[src/rtl/jk_ubus_slave_responder.sv]
// UBUS slave responder: byte-wide backing memory, programmable wait states,
// out-of-range error per beat and sticky bip/read-write protocol checking.
module jk_ubus_slave_responder #(
    parameter logic [15:0] BASE_ADDR   = 16'h0000,
    parameter int unsigned MEM_DEPTH   = 256,
    parameter int unsigned WAIT_CYCLES = 0
) (
    input  logic        clk,
    input  logic        reset,
    input  logic [15:0] addr,
    input  logic [1:0]  size,
    input  logic        read,
    input  logic        write,
    input  logic        bip,
    input  logic [7:0]  data_in,
    output logic [7:0]  data_out,
    output logic        data_oe,
    output logic        wait_state,
    output logic        error,
    output logic        protocol_err
);

    localparam int unsigned AW        = $clog2(MEM_DEPTH);
    localparam logic [16:0] LO_ADDR   = 17'(BASE_ADDR);
    localparam logic [16:0] DEPTH     = 17'(MEM_DEPTH);
    localparam bit          HAS_WAIT  = (WAIT_CYCLES > 0);
    localparam logic [2:0]  WAIT_LOAD = HAS_WAIT ? 3'(WAIT_CYCLES - 1) : 3'd0;

    localparam logic [1:0] S_IDLE = 2'd0;
    localparam logic [1:0] S_WAIT = 2'd1;
    localparam logic [1:0] S_DATA = 2'd2;

    logic [1:0]  state,    state_nxt;
    logic [2:0]  wait_cnt, wait_cnt_nxt;
    logic [2:0]  idx,      idx_nxt;
    logic [2:0]  last_idx, last_idx_nxt;
    logic [15:0] lat_addr, lat_addr_nxt;
    logic        lat_rd,   lat_rd_nxt;
    logic        perr_set;

    logic [7:0]  mem [MEM_DEPTH];

    // Address decode for the beat in progress (write path)
    logic [15:0] cur_ba;
    logic [16:0] cur_off;
    logic        cur_in;
    logic [AW-1:0] cur_mi;

    // Address decode for the beat about to start (read prefetch and output regs)
    logic [15:0] nxt_ba;
    logic [16:0] nxt_off;
    logic        nxt_in;
    logic [AW-1:0] nxt_mi;

    logic mem_we;

    always_comb begin
        cur_ba  = lat_addr + 16'(idx);
        cur_off = {1'b0, cur_ba} - LO_ADDR;
        cur_in  = (cur_off < DEPTH);
        cur_mi  = AW'(cur_off);

        nxt_ba  = lat_addr_nxt + 16'(idx_nxt);
        nxt_off = {1'b0, nxt_ba} - LO_ADDR;
        nxt_in  = (nxt_off < DEPTH);
        nxt_mi  = AW'(nxt_off);

        mem_we  = (state == S_DATA) && !lat_rd && cur_in && !reset;
    end

    // Next-state and counter logic
    always_comb begin
        state_nxt    = state;
        wait_cnt_nxt = wait_cnt;
        idx_nxt      = idx;
        last_idx_nxt = last_idx;
        lat_addr_nxt = lat_addr;
        lat_rd_nxt   = lat_rd;
        perr_set     = 1'b0;

        case (state)
            S_IDLE: begin
                if (read ^ write) begin
                    lat_addr_nxt = addr;
                    lat_rd_nxt   = read;
                    last_idx_nxt = 3'((4'd1 << size) - 4'd1);
                    idx_nxt      = 3'd0;
                    wait_cnt_nxt = WAIT_LOAD;
                    state_nxt    = HAS_WAIT ? S_WAIT : S_DATA;
                end else if (read && write) begin
                    perr_set = 1'b1;
                end
            end
            S_WAIT: begin
                if (wait_cnt == 3'd0) begin
                    state_nxt = S_DATA;
                end else begin
                    wait_cnt_nxt = wait_cnt - 3'd1;
                end
            end
            S_DATA: begin
                perr_set = (bip != (idx != last_idx));
                if (idx == last_idx) begin
                    state_nxt = S_IDLE;
                end else begin
                    idx_nxt      = idx + 3'd1;
                    wait_cnt_nxt = WAIT_LOAD;
                    state_nxt    = HAS_WAIT ? S_WAIT : S_DATA;
                end
            end
            default: state_nxt = S_IDLE;
        endcase
    end

    always_ff @(posedge clk) begin
        if (reset) begin
            state    <= S_IDLE;
            wait_cnt <= 3'd0;
            idx      <= 3'd0;
            last_idx <= 3'd0;
            lat_addr <= 16'h0000;
            lat_rd   <= 1'b0;
        end else begin
            state    <= state_nxt;
            wait_cnt <= wait_cnt_nxt;
            idx      <= idx_nxt;
            last_idx <= last_idx_nxt;
            lat_addr <= lat_addr_nxt;
            lat_rd   <= lat_rd_nxt;
        end
    end

    // Backing store is deliberately left uninitialised across reset
    always_ff @(posedge clk) begin
        if (mem_we) begin
            mem[cur_mi] <= data_in;
        end
    end

    // Outputs are registered from the upcoming state so they line up with the beat cycle
    always_ff @(posedge clk) begin
        if (reset) begin
            data_out     <= 8'h00;
            data_oe      <= 1'b0;
            wait_state   <= 1'b0;
            error        <= 1'b0;
            protocol_err <= 1'b0;
        end else begin
            wait_state <= (state_nxt == S_WAIT);
            data_oe    <= (state_nxt == S_DATA) && lat_rd_nxt;
            error      <= (state_nxt == S_DATA) && !nxt_in;
            data_out   <= ((state_nxt == S_DATA) && lat_rd_nxt && nxt_in) ? mem[nxt_mi] : 8'h00;
            if (perr_set) begin
                protocol_err <= 1'b1;
            end
        end
    end

endmodule

[config.mk]
export PLATFORM = ihp-sg13g2
export DESIGN_NAME = jk_ubus_slave_responder
export DESIGN_NICKNAME = d
export VERILOG_FILES = /design/src/rtl/jk_ubus_slave_responder.sv
export SDC_FILE = /design/constraint.sdc
export NUM_CORES = 2
export LEC_CHECK = 0
export BUFFER_PORTS_ARGS = -buffer_cell sg13g2_buf_2
export CAP_MARGIN = 15
export CORE_ASPECT_RATIO = 2
export CORE_UTILIZATION = 33
export DETAILED_ROUTE_END_ITERATION = 10
export PLACE_DENSITY = 0.57
export SLEW_MARGIN = 30
export SYNTH_ARGS = -nofsm -noshare
export SYNTH_HDL_FRONTEND = slang
export SYNTH_SLANG_ARGS = --single-unit
[constraint.sdc]
create_clock -name clk -period 3.7 [get_ports clk]
set_input_delay 0.37 -clock clk [delete_from_list [all_inputs] [get_ports clk]]
set_output_delay 0.37 -clock clk [all_outputs]
set_load 0.05 [all_outputs]
==> flow_results.org <==
** Synthesis
- Count of distinct cell types in the synthesized netlist :: 38
- FF+latch count, synth :: 2,087
- Most area-hungry cell type in the Yosys netlist :: dfrbpq_1
- Main synth FF type :: dfrbpq_1
- Counting every instance in the synthesized netlist gives 6,445.
- Dividing the synthesized area by the synthesized cell count gives 27.9 um2.
- Warnings, synthesis :: 1
- Yosys attributes the largest share of cell area to dfrbpq_1, mux2_1, mux4_1.
- Of the post-synthesis cell area, the dominant cell type holds 0.569.
- Cell Area, Synth :: 180,000 um2
- The share of the Yosys chip area taken by registers is 0.569.

** Timing
- Final number of hold-violating endpoints :: 0
- Worst slew pin tran :: 806 ps
- The worst pin sits at a relative slew slack of 0.678.
- Post-route fraction of the period consumed by the critical path :: 0.986
- After routing, the total negative slack on setup checks comes to 0 ps.
- For the finished layout, the period the worst path requires is 3650 ps.
- Number of max-fanout violations in the final report :: 0
- For this run, the top clock speed supported by timing is 274 MHz.
- Clock skew on the completed layout was measured at 32.7 ps.
- The max-slew violation count was 0.
- Setup violations remaining at the end of the flow were counted as 0.

** CTS
- CTS sink count :: 2,087
- The number of clock buffers added by TritonCTS is 334.
- In this run the number of H-tree levels came out at 6.
- TritonCTS built the clock tree.
- Cell at the root of the clock tree :: buf_16
- Clock insertion delay at the later pin of the skew report :: 470 ps
- The clock passes through at most 4 buffers.
- Clock slew at the register clock pins of the worst setup and hold paths :: 30 ps

** Global routing
- The number of antenna violations at the first check in global routing was 22.
- In the global route stage, overall resource usage came out at 0.0863.
- Global routing finished with a remaining overflow of 0.
- First-pass GRT wire length :: 576,000 um
- The via count of the first global-routing pass is 62,700.
- Pin count of the biggest net entering global routing :: 9

** Min path
- End of the worst hold path :: mem[103][4]
- The worst hold path begins at data_in[4].
- In this run the worst hold path is classified as in2reg.
- The worst hold path was traced through 2 stages.

** Status
- The flow ran to the end, and the final reports show no timing, DRC or antenna violations.

** Finish
- Post-Layout Inst Area :: 212,000 um2
- Net count of the finished layout :: 9,166
- Filler Cell Count :: 31,500
- Share of post-route cells with drive strength above 1 :: 0.0777
- Compared with the post-synthesis result, the final layout area differs by 18.1%.
- The top cell types in the final layout, fill and taps aside, are tiehi, dfrbpq_1, mux2_1.
- The library cell used most frequently in the layout, excluding fill and tap cells, is tiehi.

** Worst setup path
- Data arrives at the worst endpoint at 3950 ps.
- Along the worst path, the maximum fanout reaches 8.
- STA classifies the critical path startpoint as an input port.
- In this run the critical register-to-register path is launched from state[1].
- Register-to-register path setup slack :: 150 ps
- Required time at the worst-slack endpoint :: 4000 ps
- The worst register-to-register path has a depth of 12.
- Type of the worst setup path :: in2reg
- Reg2reg end :: data_out[0]
- STA classifies the critical path endpoint as a flip-flop.

** Detailed routing
- Remaining antenna violation count after routing :: 0
- Final wirelength :: 413,000 um
- The detailed router finished its first iteration with 3,876 violations.
- The detailed router placed 59,400 vias in this run.
- In the routed layout, each cell is associated on average with a via count of 6.48.
- Wire per inst :: 45.0 um
- For this run, the detailed router's first-pass iteration total came to 5.
- DRC violations left :: 0

** Place
- Port buffering added 42 buffers.
- Detailed placement finished with a half-perimeter wire length of 321,000 um.
- Routability-driven placement finished with a final weighted congestion of 0.470.
- Post-detailed-placement cell area :: 195,000 um2

** Die
- The initialized floorplan defines 275 standard-cell rows.
- Die Outline Area :: 601,000 um2
- The die is 1080 um tall.
- The core region is 542,000 um2.
- Number of tap instances :: 0
- Pin placement for this block handled 43 I/O pins.
- From left edge to right edge, the die measures 557 um.
- For this configuration, the core starts out at a cell density of 0.332.

** Job
- Maximum Capacitance Violations :: 0

** Power and ir drop
- Static leakage :: 22.0 uW
- Cell Pwr Density :: 278 nW/um2
- IR analysis of the VDD net gives a maximum drop of 0.00901 V.
kinds of logic (layout without fill, tap and decap cells):
logic type / Yosys count / in the layout / share of synthesized area
other: 1 / 2089 / 0.0000404
AND/OR/NAND/NOR: 586 / 586 / 0.0263
XOR/XNOR: 20 / 20 / 0.00162
multiplexers: 2694 / 2694 / 0.341
AO/OA/AOI/OAI: 205 / 205 / 0.0117
buffers and inverters: 852 / 1490 / 0.0507
flip-flops: 2087 / 2087 / 0.569
routing by layer:
layer	wire [um]	vias up	GRT usage
Metal1	-	29200	-
Metal2	247000	28800	0.242
Metal3	148000	1360	0.110
Metal4	18000	16	0.00600
Metal5	122	-	0
per-stage QoR:
step           hold WS (ps)  std cells   util  total power, uW  setup slack [ps]
3_3_place_gp            289       8765  0.360            37300              -234
2_1_floorplan           277       8531      -            36100              1030
6_report                279       9171  0.392            59000              51.0
5_1_grt                1.81       9169  0.392            60200             -3.52
4_1_cts                14.5       9165  0.392            59000              12.5
3_5_place_dp            295       8765  0.360            37300              -242
worst max path at each step:
stage	start	endpoint	slack [ps]	cells past startpoint
final	read	data_out[0]	50	18
after detailed placement	write	data_out[0]	-240	16
after global placement	write	data_out[0]	-230	16
after CTS	idx[2]	data_out[0]	10	14
after global routing	state[0]	data_out[0]	-4	15
after floorplan	write	data_out[3]	1030	20
power by group:
group	total, uW	switching, uW	internal, uW
registers	31000	84.0	30900
logic	6180	2570	3600
clock network	21900	7360	14500
total	59000	10000	49000
registers in the layout, indices dropped and copies added, names as in the netlist:
signal,flops
lat_addr,16
wait_cnt,3
error,1
protocol_err,1
mem,2048
last_idx,3
state,2
data_out,8
idx,3
lat_rd,1
data_oe,1
layout make-up:
type | count | area [um2] | share of cell area
Tie cell | 2087 | 15100 | 0.0714
Timing Repair Buffer | 1082 | 9520 | 0.0448
Antenna cell | 2 | 10.9 | 0.0000513
Multi-Input combinational cell | 3505 | 68400 | 0.322
Sequential cell | 2087 | 102000 | 0.482
Inverter | 38 | 209 | 0.000983
Clock buffer | 369 | 16700 | 0.0789
Clock inverter | 1 | 5.44 | 0.0000256
cell usage after synthesis (8+ instances only):
cell      number
xnor2_1       14
nand4_1        8
nor3_1        19
nand2_1      257
a21oi_1       77
nor4_1        11
o21ai_1       54
a221oi_1      21
and2_1        51
dfrbpq_1    2087
mux2_1      2075
inv_1         37
buf_8         58
buf_16        13
buf_2        302
a21o_1        14
nand3_1       23
nor2b_1       10
or2_1         29
buf_4        138
buf_1        303
nor2_1       145
mux4_1       619
nand2b_1       9
a22oi_1       35
worst max-delay path, cell delays in order:
cell and delay (ps):
dlygate4sd3_1 350, buf_2 100, xor2_1 130, nand3_1 160, a221oi_1 190, buf_2 140
nor2_2 60, xnor2_1 140, xnor2_1 200, buf_8 160, buf_4 160, buf_2 180
buf_2 170, mux4_1 190, mux4_1 210, mux2_1 120, a221oi_1 650, a221oi_1 240
timing repair:
item	CTS	global route
resized for setup	3	7
hold endpoints to repair	24	4
setup buffers	4	3
setup endpoints to repair	2	10
hold buffers	26	1
pin swaps	3	8
No activity file was read; power rests on OpenSTA's default activity.
